### config.mk
export PLATFORM = ihp-sg13g2
export DESIGN_NAME = uart_reg_bank
export DESIGN_NICKNAME = d
export VERILOG_FILES = /design/src/rtl/uart_pkg.sv /design/src/rtl/uart_resp_tx.sv /design/src/rtl/uart_reg_bank.sv
export SDC_FILE = /design/constraint.sdc
export NUM_CORES = 1
export LEC_CHECK = 0
export CORE_ASPECT_RATIO = 0.75
export CORE_MARGIN = 25
export CORE_UTILIZATION = 55
export DETAILED_ROUTE_END_ITERATION = 12
export DONT_BUFFER_PORTS = 1
export GPL_ROUTABILITY_DRIVEN = 0
export PLACE_DENSITY = 0.73
export SLEW_MARGIN = 10
export SYNTH_ARGS = -nofsm -noshare
export SYNTH_HDL_FRONTEND = slang
export SYNTH_SLANG_ARGS = --single-unit
### constraint.sdc
create_clock -name clk_50M -period 1.94 [get_ports clk_50M]
set_clock_uncertainty 0.1 [all_clocks]
set_input_delay 0.097 -clock clk_50M [delete_from_list [all_inputs] [get_ports clk_50M]]
set_output_delay 0.097 -clock clk_50M [all_outputs]
set_load 0.1 [all_outputs]
### src/rtl/uart_pkg.sv
// Shared definitions for the UART register bank and its response serializer.
// Holds command codes, response frame constants and the response FSM encoding.
package uart_pkg;

    // Command codes carried in func_reg
    localparam logic [7:0] CMD_WRITE  = 8'h01;  // load a channel's shadow set
    localparam logic [7:0] CMD_EN     = 8'h02;  // load a channel's shadow enable
    localparam logic [7:0] CMD_COMMIT = 8'h03;  // shadow -> active for a channel mask
    localparam logic [7:0] CMD_READ   = 8'h04;  // read back a channel's active set

    // Response frame constants
    localparam logic [7:0] FRAME_HDR = 8'hA5;
    localparam logic [7:0] NACK_CODE = 8'hEE;
    localparam int         READ_LEN  = 12;
    localparam int         NACK_LEN  = 3;
    localparam int         FRAME_MAX = 12;

    // Response serializer states
    typedef enum logic [1:0] {
        ST_IDLE = 2'd0,
        ST_LOAD = 2'd1,
        ST_SEND = 2'd2
    } tx_state_t;

endpackage

### src/rtl/uart_resp_tx.sv
// Response serializer: captures a readback or NACK frame into a byte buffer
// and streams it out over a valid/ready byte interface.
//
// Ports
//   clk_50M, rst         clock, synchronous active-high reset
//   start                one-cycle request, only honoured in IDLE
//   start_nack           request is a NACK (else a readback)
//   start_ch, start_func channel and command of the request
//   sel_ch               latched channel, used by the parent to mux rd_*
//   rd_duty .. rd_pat    active register values of sel_ch (pattern zero-extended)
//   tx_data/valid/ready  response byte stream
//   busy                 response in progress (state != IDLE)
//   state_dbg            current FSM state
//
// Handshake: tx_valid is high for every cycle in SEND; a byte is transferred
// on a rising edge where tx_valid && tx_ready. tx_data holds its value until
// that transfer and presents the next byte on the following cycle.
module uart_resp_tx
    import uart_pkg::*;
(
    input  logic        clk_50M,
    input  logic        rst,
    input  logic        start,
    input  logic        start_nack,
    input  logic [7:0]  start_ch,
    input  logic [7:0]  start_func,
    output logic [7:0]  sel_ch,
    input  logic [7:0]  rd_duty,
    input  logic [15:0] rd_dessert,
    input  logic [7:0]  rd_pulse,
    input  logic [31:0] rd_pat,
    output logic [7:0]  tx_data,
    output logic        tx_valid,
    input  logic        tx_ready,
    output logic        busy,
    output logic [1:0]  state_dbg
);

    tx_state_t  state, state_nxt;
    logic [7:0] frame_buf [FRAME_MAX];
    logic [3:0] idx, last_idx;
    logic       nack_q;
    logic [7:0] func_q, ch_q;
    logic [7:0] rb    [FRAME_MAX];
    logic [7:0] csum;
    logic       last_xfer;

    assign sel_ch    = ch_q;
    assign state_dbg = state;
    assign last_xfer = (state == ST_SEND) && tx_ready && (idx == last_idx);

    // Readback frame assembled from the live active registers; it is only
    // sampled into frame_buf during LOAD, so later commits cannot reach it.
    always_comb begin
        rb[0]  = FRAME_HDR;
        rb[1]  = CMD_READ;
        rb[2]  = ch_q;
        rb[3]  = rd_duty;
        rb[4]  = rd_dessert[15:8];
        rb[5]  = rd_dessert[7:0];
        rb[6]  = rd_pulse;
        rb[7]  = rd_pat[31:24];
        rb[8]  = rd_pat[23:16];
        rb[9]  = rd_pat[15:8];
        rb[10] = rd_pat[7:0];
        csum   = 8'h00;
        for (int i = 0; i < READ_LEN - 1; i++) csum = csum ^ rb[i];
        rb[11] = csum;
    end

    // State register
    always_ff @(posedge clk_50M) begin
        if (rst) state <= ST_IDLE;
        else     state <= state_nxt;
    end

    // Next-state logic
    always_comb begin
        state_nxt = state;
        case (state)
            ST_IDLE: if (start) state_nxt = ST_LOAD;
            ST_LOAD: state_nxt = ST_SEND;
            ST_SEND: if (last_xfer) state_nxt = ST_IDLE;
            default: state_nxt = ST_IDLE;
        endcase
    end

    // Outputs
    always_comb begin
        tx_valid = (state == ST_SEND);
        tx_data  = (state == ST_SEND) ? frame_buf[idx] : 8'h00;
        busy     = (state != ST_IDLE);
    end

    // Request latch, frame buffer and byte pointer
    always_ff @(posedge clk_50M) begin
        if (rst) begin
            nack_q   <= 1'b0;
            func_q   <= 8'h00;
            ch_q     <= 8'h00;
            idx      <= 4'd0;
            last_idx <= 4'd0;
            for (int i = 0; i < FRAME_MAX; i++) frame_buf[i] <= 8'h00;
        end else begin
            case (state)
                ST_IDLE: begin
                    if (start) begin
                        nack_q <= start_nack;
                        func_q <= start_func;
                        ch_q   <= start_ch;
                    end
                end
                ST_LOAD: begin
                    idx <= 4'd0;
                    if (nack_q) begin
                        last_idx <= 4'(NACK_LEN - 1);
                        for (int i = 0; i < FRAME_MAX; i++) frame_buf[i] <= 8'h00;
                        frame_buf[0] <= FRAME_HDR;
                        frame_buf[1] <= NACK_CODE;
                        frame_buf[2] <= func_q;
                    end else begin
                        last_idx <= 4'(READ_LEN - 1);
                        for (int i = 0; i < FRAME_MAX; i++) frame_buf[i] <= rb[i];
                    end
                end
                ST_SEND: begin
                    if (tx_ready) idx <= idx + 4'd1;
                end
                default: ;
            endcase
        end
    end

endmodule

### src/rtl/uart_reg_bank.sv
// Per-channel PWM/DAC register bank driven by decoded UART packets.
// Each channel has a shadow set (written by commands) and an active set
// (driving the outputs); a commit copies shadow to active atomically.
//
// Ports
//   clk_50M, rst      clock, synchronous active-high reset
//   func_reg          command code of the received packet
//   rev_data          payload bytes 1..10 (byte1 in [79:72])
//   pack_done         one-cycle packet-valid pulse
//   tx_data/valid/ready  response byte stream
//   ch_en, duty_num, pulse_dessert, pulse_num, pat  active registers, ch0 in LSBs
//   err_cnt           saturating error counter
//   busy              response in progress
module uart_reg_bank
    import uart_pkg::*;
#(
    parameter int NUM_CH = 4,
    parameter int PAT_W  = 32,
    parameter int DUTY_W = 8
) (
    input  logic                     clk_50M,
    input  logic                     rst,
    input  logic [7:0]               func_reg,
    input  logic [79:0]              rev_data,
    input  logic                     pack_done,
    output logic [7:0]               tx_data,
    output logic                     tx_valid,
    input  logic                     tx_ready,
    output logic [NUM_CH-1:0]        ch_en,
    output logic [NUM_CH*DUTY_W-1:0] duty_num,
    output logic [NUM_CH*16-1:0]     pulse_dessert,
    output logic [NUM_CH*DUTY_W-1:0] pulse_num,
    output logic [NUM_CH*PAT_W-1:0]  pat,
    output logic [7:0]               err_cnt,
    output logic                     busy
);

    logic [7:0]  b1, b2;
    logic        is_err, is_read, resp_start, err_inc;
    logic [7:0]  sel_ch;
    logic [7:0]  rd_duty, rd_pulse;
    logic [15:0] rd_dessert;
    logic [31:0] rd_pat;
    logic [1:0]  unused_tx_state;
    logic        unused_rev;

    logic              sh_en     [NUM_CH];
    logic [DUTY_W-1:0] sh_duty   [NUM_CH];
    logic [15:0]       sh_des    [NUM_CH];
    logic [DUTY_W-1:0] sh_pulse  [NUM_CH];
    logic [PAT_W-1:0]  sh_pat    [NUM_CH];
    logic              act_en    [NUM_CH];
    logic [DUTY_W-1:0] act_duty  [NUM_CH];
    logic [15:0]       act_des   [NUM_CH];
    logic [DUTY_W-1:0] act_pulse [NUM_CH];
    logic [PAT_W-1:0]  act_pat   [NUM_CH];

    assign b1         = rev_data[79:72];
    assign b2         = rev_data[71:64];
    assign unused_rev = ^rev_data;

    // Decode. Commit carries a mask rather than a channel, so only the
    // channel-addressed commands range-check byte1.
    always_comb begin
        is_read = (func_reg == CMD_READ);
        is_err  = (func_reg < CMD_WRITE) || (func_reg > CMD_READ) ||
                  ((func_reg != CMD_COMMIT) && (b1 >= 8'(NUM_CH)));
        // A response is only queued when the serializer is idle; a readback
        // or error arriving while busy is dropped and counted as an error.
        resp_start = pack_done && !busy && (is_err || is_read);
        err_inc    = pack_done && (is_err || (is_read && busy));
    end

    // Register file: write/enable/commit still execute while busy.
    always_ff @(posedge clk_50M) begin
        if (rst) begin
            for (int i = 0; i < NUM_CH; i++) begin
                sh_en[i]     <= 1'b0;
                sh_duty[i]   <= '0;
                sh_des[i]    <= '0;
                sh_pulse[i]  <= '0;
                sh_pat[i]    <= '0;
                act_en[i]    <= 1'b0;
                act_duty[i]  <= '0;
                act_des[i]   <= '0;
                act_pulse[i] <= '0;
                act_pat[i]   <= '0;
            end
        end else if (pack_done && !is_err) begin
            for (int i = 0; i < NUM_CH; i++) begin
                if (func_reg == CMD_WRITE && b1 == 8'(i)) begin
                    sh_duty[i]  <= DUTY_W'(rev_data[63:56]);
                    sh_des[i]   <= rev_data[55:40];
                    sh_pulse[i] <= DUTY_W'(rev_data[39:32]);
                    sh_pat[i]   <= rev_data[PAT_W-1:0];
                end
                if (func_reg == CMD_EN && b1 == 8'(i))
                    sh_en[i] <= b2[0];
                if (func_reg == CMD_COMMIT && b2[i]) begin
                    act_en[i]    <= sh_en[i];
                    act_duty[i]  <= sh_duty[i];
                    act_des[i]   <= sh_des[i];
                    act_pulse[i] <= sh_pulse[i];
                    act_pat[i]   <= sh_pat[i];
                end
            end
        end
    end

    always_ff @(posedge clk_50M) begin
        if (rst)                            err_cnt <= 8'h00;
        else if (err_inc && err_cnt != 8'hFF) err_cnt <= err_cnt + 8'h01;
    end

    // Flatten active set onto the output buses, channel 0 in the LSBs
    always_comb begin
        for (int i = 0; i < NUM_CH; i++) begin
            ch_en[i]                          = act_en[i];
            duty_num[i*DUTY_W +: DUTY_W]      = act_duty[i];
            pulse_dessert[i*16 +: 16]         = act_des[i];
            pulse_num[i*DUTY_W +: DUTY_W]     = act_pulse[i];
            pat[i*PAT_W +: PAT_W]             = act_pat[i];
        end
    end

    // Readback source for the channel latched by the serializer
    always_comb begin
        rd_duty    = 8'h00;
        rd_dessert = 16'h0000;
        rd_pulse   = 8'h00;
        rd_pat     = 32'h0;
        for (int i = 0; i < NUM_CH; i++) begin
            if (sel_ch == 8'(i)) begin
                rd_duty    = act_duty[i][7:0];
                rd_dessert = act_des[i];
                rd_pulse   = act_pulse[i][7:0];
                rd_pat     = 32'(act_pat[i]);
            end
        end
    end

    uart_resp_tx u_resp_tx (
        .clk_50M    (clk_50M),
        .rst        (rst),
        .start      (resp_start),
        .start_nack (is_err),
        .start_ch   (b1),
        .start_func (func_reg),
        .sel_ch     (sel_ch),
        .rd_duty    (rd_duty),
        .rd_dessert (rd_dessert),
        .rd_pulse   (rd_pulse),
        .rd_pat     (rd_pat),
        .tx_data    (tx_data),
        .tx_valid   (tx_valid),
        .tx_ready   (tx_ready),
        .busy       (busy),
        .state_dbg  (unused_tx_state)
    );

endmodule
; ---- Word level (Yosys, flattened, before mapping)
; Memories as Yosys holds them, arrays and structs flattened. A register that Yosys moved wholly into a read port is not among the register bits.
; Index checks and enable logic that the tools add are counted.
[word_totals]
regBits = 35
ramBits = 616
in_bits = 92
out_inout_bits = 278
elab_cells = 302
mem_count = 11
[memory_table]
columns = memory, words, word_bits, rd, rd_clocked_by_memory_dff, wr, line_no
row1 = act_pat, 4, 32, 4, 0, 4, uart_reg_bank.sv:56  ; logic [PAT_W-1:0] act_pat [NUM_CH];
row2 = sh_pat, 4, 32, 4, 0, 4, uart_reg_bank.sv:51  ; logic [PAT_W-1:0] sh_pat [NUM_CH];
row3 = u_resp_tx.frame_buf, 12, 8, 1, 1, 12, uart_resp_tx.sv:40  ; logic [7:0] frame_buf [FRAME_MAX];
row4 = act_des, 4, 16, 4, 0, 4, uart_reg_bank.sv:54  ; logic [15:0] act_des [NUM_CH];
row5 = sh_des, 4, 16, 4, 0, 4, uart_reg_bank.sv:49  ; logic [15:0] sh_des [NUM_CH];
row6 = act_duty, 4, 8, 4, 0, 4, uart_reg_bank.sv:53  ; logic [DUTY_W-1:0] act_duty [NUM_CH];
row7 = +5 memories, -, -, -, -, -, -
[op_classes]
n_addsub = 2
magnitude_cmp = 3
eq_ne = 18
n_mux = 150
bitwise = 76
reduce_logical = 35
[ops]
columns = cell, count
row1 = $mux W8, 52
row2 = $mux W32, 12
row3 = $mux W16, 12
row4 = $or A1 B1 Y1, 67
row5 = $mux W1, 66
row6 = $xor A8 B8 Y8, 8
row7 = $eq A8 B2 Y1 const B, 6
row8 = $eq A8 B1 Y1 const B, 3
row9 = $logic_and A1 B1 Y1, 21
row10 = $logic_not A8 Y1, 2
row11 = $mux W4, 4
row12 = $add A8 B1 Y8 const B, 1
row13 = $eq A8 B3 Y1 const B, 1
row14 = $ge A8 B3 Y1 const B, 1
row15 = $gt A8 B3 Y1 const B, 1
row16 = $lt A8 B1 Y1 const B, 1
row17 = $ne A8 B2 Y1 const B, 1
row18 = $ne A8 B8 Y1 const B, 1
row19 = $pmux W4 S2, 1
row20 = $pmux W2 S3, 1
row21 = $reduce_and A2 Y1, 3
row22 = $add A4 B1 Y4 const B, 1
row23 = $eq A4 B4 Y1, 1
row24 = $logic_or A1 B1 Y1, 4
row25 = 9 further kinds, 13

; ---- Depth between registers and ports, before layout
; Gate-level depths: netlist of the first run.
[depth]
ltp_word = 14
mapped_depth = 12

; ---- Modules after synthesis
; A second synthesis of the first run with hierarchy kept.
[hier_totals]
cells_unflattened = 3113
hier_area_um2 = 56837.1
[by_module_without_submodules]
columns = mod, n_inst, cells_per_inst, area_each_um2, seq_area_each_um2
row1 = uart_reg_bank, 1, 2539, 46156.5, 25866.1
row2 = uart_resp_tx, 1, 574, 10680.7, 5486.7

; ---- Least setup slack after synthesis of the first run
; OpenSTA, ideal clock, no wires.
[synth_path]
path_kind = reg-to-output
start = register with a tool-made name
end = output port tx_data[4]
arrival_time_ps = 1510
t_required_ps = 1743
slack_ps = 233
stages_incl_launch_ff = 8
cell_sequence = dfrbpq_1 buf_1 buf_2 mux2_1 nand2_1 o21ai_1 a22oi_1 nor2_1
[synth_rtl]
columns = item, line_no
row1 = end: declaration, uart_reg_bank.sv:26  ; output logic [7:0] tx_data,

==> key figures, run 1 <==
Outcome
  • Status: finished, violations left
  • Failing checks: max-fanout violations

Global route
  • Initial antenna violation count: 0
  • Pin count of the biggest net entering global routing: 28
  • GRT Total Usage: between 10% and 20%
  • First-pass GRT wire length: 193 mm
  • Vias in the first global route: 24424
  • Gr ovfl total: 0

Logic synthesis
  • Primary FF master, synth: dfrbpq_1
  • Top cells by area, synth: dfrbpq_1 (56%), nand2_1 (13%), o21ai_1 (8.8%)
  • Leading area contributor after synthesis: dfrbpq_1
  • Post-synthesis average cell area: 18.4 µm²
  • Post-synthesis sequential area ratio: 55.7%
  • Yosys reg bits: 640
  • Post-synth top cells: nand2_1 (1010), dfrbpq_1 (640), o21ai_1 (548)
  • Synth cell types: 35
  • Mapped Area: 0.0563 mm²
  • Yosys warns: 5
  • Cells after Synth: 3066
  • Count leader, synth: nand2_1
  • Post-synth top area share: about 56%

Die
  • Die Width: 419 µm
  • CORE AREA: 0.100 mm²
  • Tap cells: 0
  • I/O pin total: 370
  • Cell row count: 72
  • Chip Height: about 330 µm
  • Starting Density: 56.1%
  • Die area: between 0.1 and 0.15 mm²

Pwr
  • Clock power share: 37.0%
  • Overall power: 0.0302 W
  • Worst vdd ir: 15.4 mV
  • Pleak: around 2400 nW
  • Comb power frac: ~3.5%
  • PD cells: 439 mW/mm²
  • Sw frac: 15.0%
  • Psw: approximately 0.0045 W
  • Reg power frac: between 50 and 60%
  • Pint: roughly 0.026 W

Timing
  • # setup viols final: 0
  • Pins over their fanout limit: 1
  • Worst-margin pin slew: 0.563 ns
  • Max Clock Freq: 537 MHz
  • Slew margin rel.: 77.5%
  • Fin worst setup slack: 0.0787 ns
  • Ratio of final minimum period to clock period: between 90% and 100%
  • Min Tclk post-route: 1.86 ns
  • RSZ-0062 raised after global routing: false
  • Slew Limit Fails: 0
  • Fin. Hold Viols: 0

Setup path
  • FF-to-FF setup slack: 0.11 ns
  • CP required: 2.02 ns
  • Startpoint Class: primary input
  • Reg2reg end: u_resp_tx.frame_buf[11][4]$_SDFFCE_PP0P_
  • CP max stage delay: about 0.43 ns
  • Start of the worst register-to-register path: u_resp_tx.sel_ch[0]$_SDFFE_PP0P_
  • CP startpoint: rst
  • CP Depth: 9
  • Top delay family on crit path: buffers and inverters
  • Worst Setup Path Type: primary input to flop
  • Critical-path cell list: dlygate4sd3_1 > buf_1 > inv_1 > buf_2 > buf_8 > buf_2 > buf_1 > nand2_1 > o21ai_1
  • Worst path buffer plus inverter count: 7
  • Crit path DAT: 1.95 ns
  • CP endpoint: sh_duty[3][1]$_SDFFCE_PN0P_
  • Critical path capture point type: flop
  • Highest-delay cell along the critical path: dlygate4sd3_1
  • Reg2Reg Depth: 9
  • Crit path max fanout: 27

Clock tree
  • Clock-pin slew on the worst setup and hold paths: around 0.020 ns
  • Later-pin clock latency in the skew report: ~0.33 ns
  • Maximum clock insertion buffer count: 3
  • CTS tree: built
  • Post CTS Setup Buffer Count: 0
  • H-tree Lvls: 4
  • Clock Sinks: 640
  • Clock Tree Root: buf_16
  • Total CTS buffers: 97

Flow run
  • Max-cap violations: 0

Layout
  • Nets: between 4000 and 5000
  • Synth-to-layout area growth: 22.1%
  • Ant. Diodes: 0
  • Share of cells above drive strength 1: 6.58%

Place
  • IO Port Bufs: 0
  • Post-DP HPWL: approximately 110 mm
  • Worst slack, placed: 0.143 ns

Routing
  • Drc violations: 0
  • DRT Pass-1 Iters: 5
  • DRT Wirelength: 135 mm
  • DR vias/cell: 5.74
  • Post-route ant nets: 0
  • Drt wl/cell: 31.2 µm
  • Vias after detailed routing: between 20000 and 25000
  • First DRT Iteration DRCs: around 1500

Min path
  • Worst hold path type: primary input to flop
-- worst min path at each step --
stage                      start                               end  slack [ns]  cells after the start
floorplan           rev_data[40]        sh_des[0][0]$_SDFFCE_PN0P_        0.09                      2
global placement             rst  u_resp_tx.func_q[7]$_SDFFE_PP0P_        0.07                      1
detailed placement           rst  u_resp_tx.func_q[5]$_SDFFE_PP0P_        0.08                      1
CTS                  func_reg[1]            sh_en[1]$_SDFFCE_PN0P_      0.0008                      4
global route         func_reg[1]            sh_en[1]$_SDFFCE_PN0P_        0.01                      4
finish               func_reg[1]            sh_en[1]$_SDFFCE_PN0P_        0.07                      4
-- per-stage QoR --
stage          util [%]  cell area (µm²)  hold WS [ns]  TNS, ns  std cells
3_3_place_gp       62.4            62600        0.0726        0       4108
5_1_grt            68.5            68700        0.0103        0       4313
2_1_floorplan         -            60900        0.0857        0       3705
4_1_cts            68.4            68700      0.000841  -0.0896       4309
6_report           68.5            68700        0.0709        0       4313
3_5_place_dp       62.4            62600        0.0754        0       4108
-- area by class of cell --
cell class	instances	area, µm²
Clock buffer	97	4400
Fill cell	4593	31600
Inverter	84	459
Multi-Input combinational cell	2071	20300
Sequential cell	640	31400
Tie cell	640	4640
Timing Repair Buffer	781	7600
-- worst register-to-register path: stages (launching register included) --
cell and delay (ns):
dfrbpq_1 0.21, buf_2 0.12, buf_2 0.17, buf_1 0.20
mux4_1 0.36, xor2_1 0.13, xnor2_1 0.12, a21oi_1 0.09
xnor2_1 0.11, o21ai_1 0.08
-- placed cells by master (no fill, tap or decap), types with 10 or more instances in the layout --
cell,instances
a22oi_1,75
o21ai_1,548
nor2b_1,10
nand2_1,1010
a21oi_1,53
buf_2,55
mux4_1,80
buf_16,97
mux2_1,30
nand3_1,33
and2_1,15
buf_4,17
dfrbpq_1,639
nand2b_1,19
nand2_2,56
buf_1,558
nor2_1,29
xnor2_1,50
dlygate4sd3_1,104
xor2_1,17
tiehi,640
inv_1,83
buf_8,47
a21o_1,11
-- state kept, by name (all words and copies together) (netlist names), 2 cells and up, named ones only --
register and flops:
act_des 64, act_duty 32, act_en 4, act_pat 128
act_pulse 32, err_cnt 8, sh_des 64, sh_duty 32
sh_en 4, sh_pat 128, sh_pulse 32, u_resp_tx.frame_buf 83
u_resp_tx.func_q 8, u_resp_tx.idx 4, u_resp_tx.last_idx 2, u_resp_tx.sel_ch 8
u_resp_tx.state_dbg 2
-- logic make-up (layout without fill, tap and decap cells) --
family	count (synthesis)	in the layout	synth area share, %
mux	110	110	6.38
flops	640	640	55.7
compound gates	689	689	11.4
xor+xnor	67	67	1.73
other cells	1	640	0.0129
simple gates	1205	1205	16.5
buf+inv	354	962	8.28
-- power groups by stage --
stage	registers [W]	logic (W)	clock network, W
finish	0.0180	0.00106	0.0112
global placement	0.0181	0.000815	0
CTS	0.0180	0.00102	0.0112
global route	0.0180	0.00114	0.0117
floorplan	0.0181	0.000682	0
detailed placement	0.0181	0.000823	0
-- per-layer routing --
metal   global-route usage (%)  routed length (µm)  vias to the layer above
Metal3                    19.8               59200                      705
Metal1                       -                   -                    12675
Metal2                    30.0               68700                    11386
Metal4                   0.601                6750                        0
Metal5                       0                   0                        -
-- timing repair --
item                                    4_1_cts  5_1_grt
gates resized for setup                       1        7
hold buffers                                104        0
endpoints found under the setup margin        4        6
hold endpoints to repair                    317        0
No activity file was read; power rests on OpenSTA's default activity.
==> inputs of run 2 (changes only) <==
- BUFFER_PORTS_ARGS: unset -> -buffer_cell sg13g2_buf_2
- DONT_BUFFER_PORTS: 1 -> unset
- PLACE_DENSITY: 0.73 -> 0.77
==> run 2 against run 1 <==
Total power up 0.18%. Fmax down 1.7%. Critical path depth up 5. Wire length down 1.2%. Critical path type unchanged. The flow still finishes with violations (max-fanout violations). Final area up 2.1%.
==> key figures, run 2 (synthesis gave the netlist of run 1 again) <==
Outcome
  • Status: finished, violations left
  • Failing checks: max-fanout violations

Routing
  • WL Metal3: roughly 56 mm
  • Vias after detailed routing: 24887
  • DRT Wirelength: 133 mm
  • Drc violations: 0
  • Post-route ant nets: 0
  • Metal4 Wirelength: 5.99 mm
  • DRT Pass-1 Iters: 5
  • DR vias/cell: about 5.7
  • Drt wl/cell: 30.2 µm
  • Metal2 Routed Length: 70.8 mm
  • First DRT Iteration DRCs: 1749

Timing
  • RSZ-0062 raised after global routing: false
  • Slew margin rel.: between 80% and 90%
  • Min Tclk post-route: between 1.5 and 2 ns
  • WHS: 0.0660 ns
  • Ratio of final minimum period to clock period: 97.6%
  • Slew Limit Fails: 0
  • Pins over their fanout limit: 1
  • Max Clock Freq: 528 MHz
  • # setup viols final: 0
  • Worst-margin pin slew: 0.429 ns
  • Fin. Hold Viols: 0

Global route
  • GRT Total Usage: 12.3%
  • Initial antenna violation count: 0
  • Gr ovfl total: 0
  • First-pass GRT wire length: just under 200 mm
  • Pin count of the biggest net entering global routing: 17
  • Vias in the first global route: around 25000

Clock tree
  • Clock-pin slew on the worst setup and hold paths: around 0.020 ns
  • Clock Sinks: 640
  • H-tree Lvls: 4
  • Later-pin clock latency in the skew report: 0.33 ns
  • Maximum clock insertion buffer count: 3
  • Total CTS buffers: 97
  • Clock Tree Root: buf_16
  • CTS tree: built

Layout
  • # fillers: 4504
  • Synth-to-layout area growth: 24.6%
  • Commonest non-fill, non-tap cell in the layout: nand2_1
  • Ant. Diodes: 0
  • Share of cells above drive strength 1: 15.0%
  • Largest regs: act_pat x128, sh_pat x128, u_resp_tx.frame_buf x83
  • Area of the multi-input gates: 0.0203 mm²
  • Seq. cell area: 0.0314 mm²
  • Nets: 4496
  • Final Cell Area: around 0.07 mm²
  • Commonest cells after routing, fill and taps aside: nand2_1 (1010), tiehi (640), dfrbpq_1 (638)
  • Util after Layout: between 60% and 70%

Flow run
  • Max-cap violations: 0

Setup path
  • Crit path max fanout: 8
  • Startpoint Class: primary input
  • Critical path capture point type: flop
  • CP required: approximately 2.1 ns
  • Start of the worst register-to-register path: u_resp_tx.sel_ch[1]$_SDFFE_PP0P_
  • Crit path DAT: approximately 2.0 ns
  • CP startpoint: rev_data[74]
  • Worst Setup Path Type: primary input to flop

Pwr
  • Worst vdd ir: 20.3 mV
  • PD cells: 431 mW/mm²
  • Pleak: 2360 nW

Die
  • Chip Height: 327 µm
  • I/O pin total: 370
  • Die Width: 419 µm
  • Tap cells: 0
  • CORE AREA: 0.100 mm²
  • Die area: 0.137 mm²
  • Cell row count: 72
  • Starting Density: 56.1%

Min path
  • Worst hold path type: primary input to flop
  • HP Start: rev_data[66]

Place
  • Post-DP HPWL: about 110 mm
  • Area after DPL: 0.0643 mm²
  • IO Port Bufs: 365
==> run 2: cell types whose count changed in the layout (fill, tap and decap cells not counted), moves of 3 or more <==
cell	previous run	this run
dlygate4sd3_1	104	87
buf_1	558	291
nor2_1	29	25
nor2_2	4	8
buf_4	17	14
buf_2	55	425
buf_16	97	104
==> run 2: repair_timing <==
item,4_1_cts,5_1_grt
setup buffers,0,0
gates resized for setup,6,7
hold buffers,87,0
endpoints found under the hold margin,288,0
setup endpoints to repair,8,13
==> run 2: routing by layer <==
layer | part of all wire, % | track usage [%] | up-vias
Metal1 | - | - | 12814
Metal5 | 0.032 | 0 | -
Metal4 | 4.5 | 0.613 | 4
Metal2 | 53 | 30.7 | 11344
Metal3 | 42 | 19.0 | 725
==> run 2: worst max-delay path, cell delays in order <==
cell	delay, ns
dlygate4sd3_1	0.36
buf_2	0.09
nor4_2	0.17
and3_2	0.19
nand3_1	0.09
buf_2	0.13
nor2_2	0.08
buf_8	0.13
buf_2	0.15
buf_8	0.10
buf_2	0.13
buf_1	0.14
buf_1	0.09
o21ai_1	0.06
==> run 2: area by class of cell <==
class	count	share of cell area (%)
Timing Repair Buffer	870	12.8
Clock buffer	97	6.27
Tie cell	640	6.62
Sequential cell	640	44.7
Multi-Input combinational cell	2071	28.9
Inverter	84	0.652
==> run 2: final timing paths <==
| check | to | slack, ns | cells after the start |
|---|---|---|---|
| worst min register to register | act_pat[3][15]$_SDFFCE_PN0P_ | 0.18 | 2 |
| worst max register to register | u_resp_tx.frame_buf[11][4]$_SDFFCE_PP0P_ | 0.14 | 10 |
| worst min-delay path | act_pat[2][13]$_SDFFCE_PN0P_ | 0.07 | 5 |
| worst max-delay path | sh_des[2][4]$_SDFFCE_PN0P_ | 0.05 | 14 |
==> run 2: per-stage QoR <==
stage | total power, W | std cells | TNS, ns | setup WS (ns)
after floorplan | 0.0188 | 3705 | 0 | 0.233
after global placement | 0.0191 | 4213 | 0 | 0.180
after detailed placement | 0.0191 | 4218 | -0.102 | -0.0777
after CTS | 0.0302 | 4402 | 0 | 0.00780
after global routing | 0.0308 | 4402 | 0 | 0.00956
final | 0.0302 | 4402 | 0 | 0.0463
==> run 2: power breakdown <==
group          total, W  internal (W)  switching, W
Clock            0.0112       0.00726       0.00389
Combinational   0.00112      0.000491      0.000631
Sequential       0.0180        0.0179     0.0000294
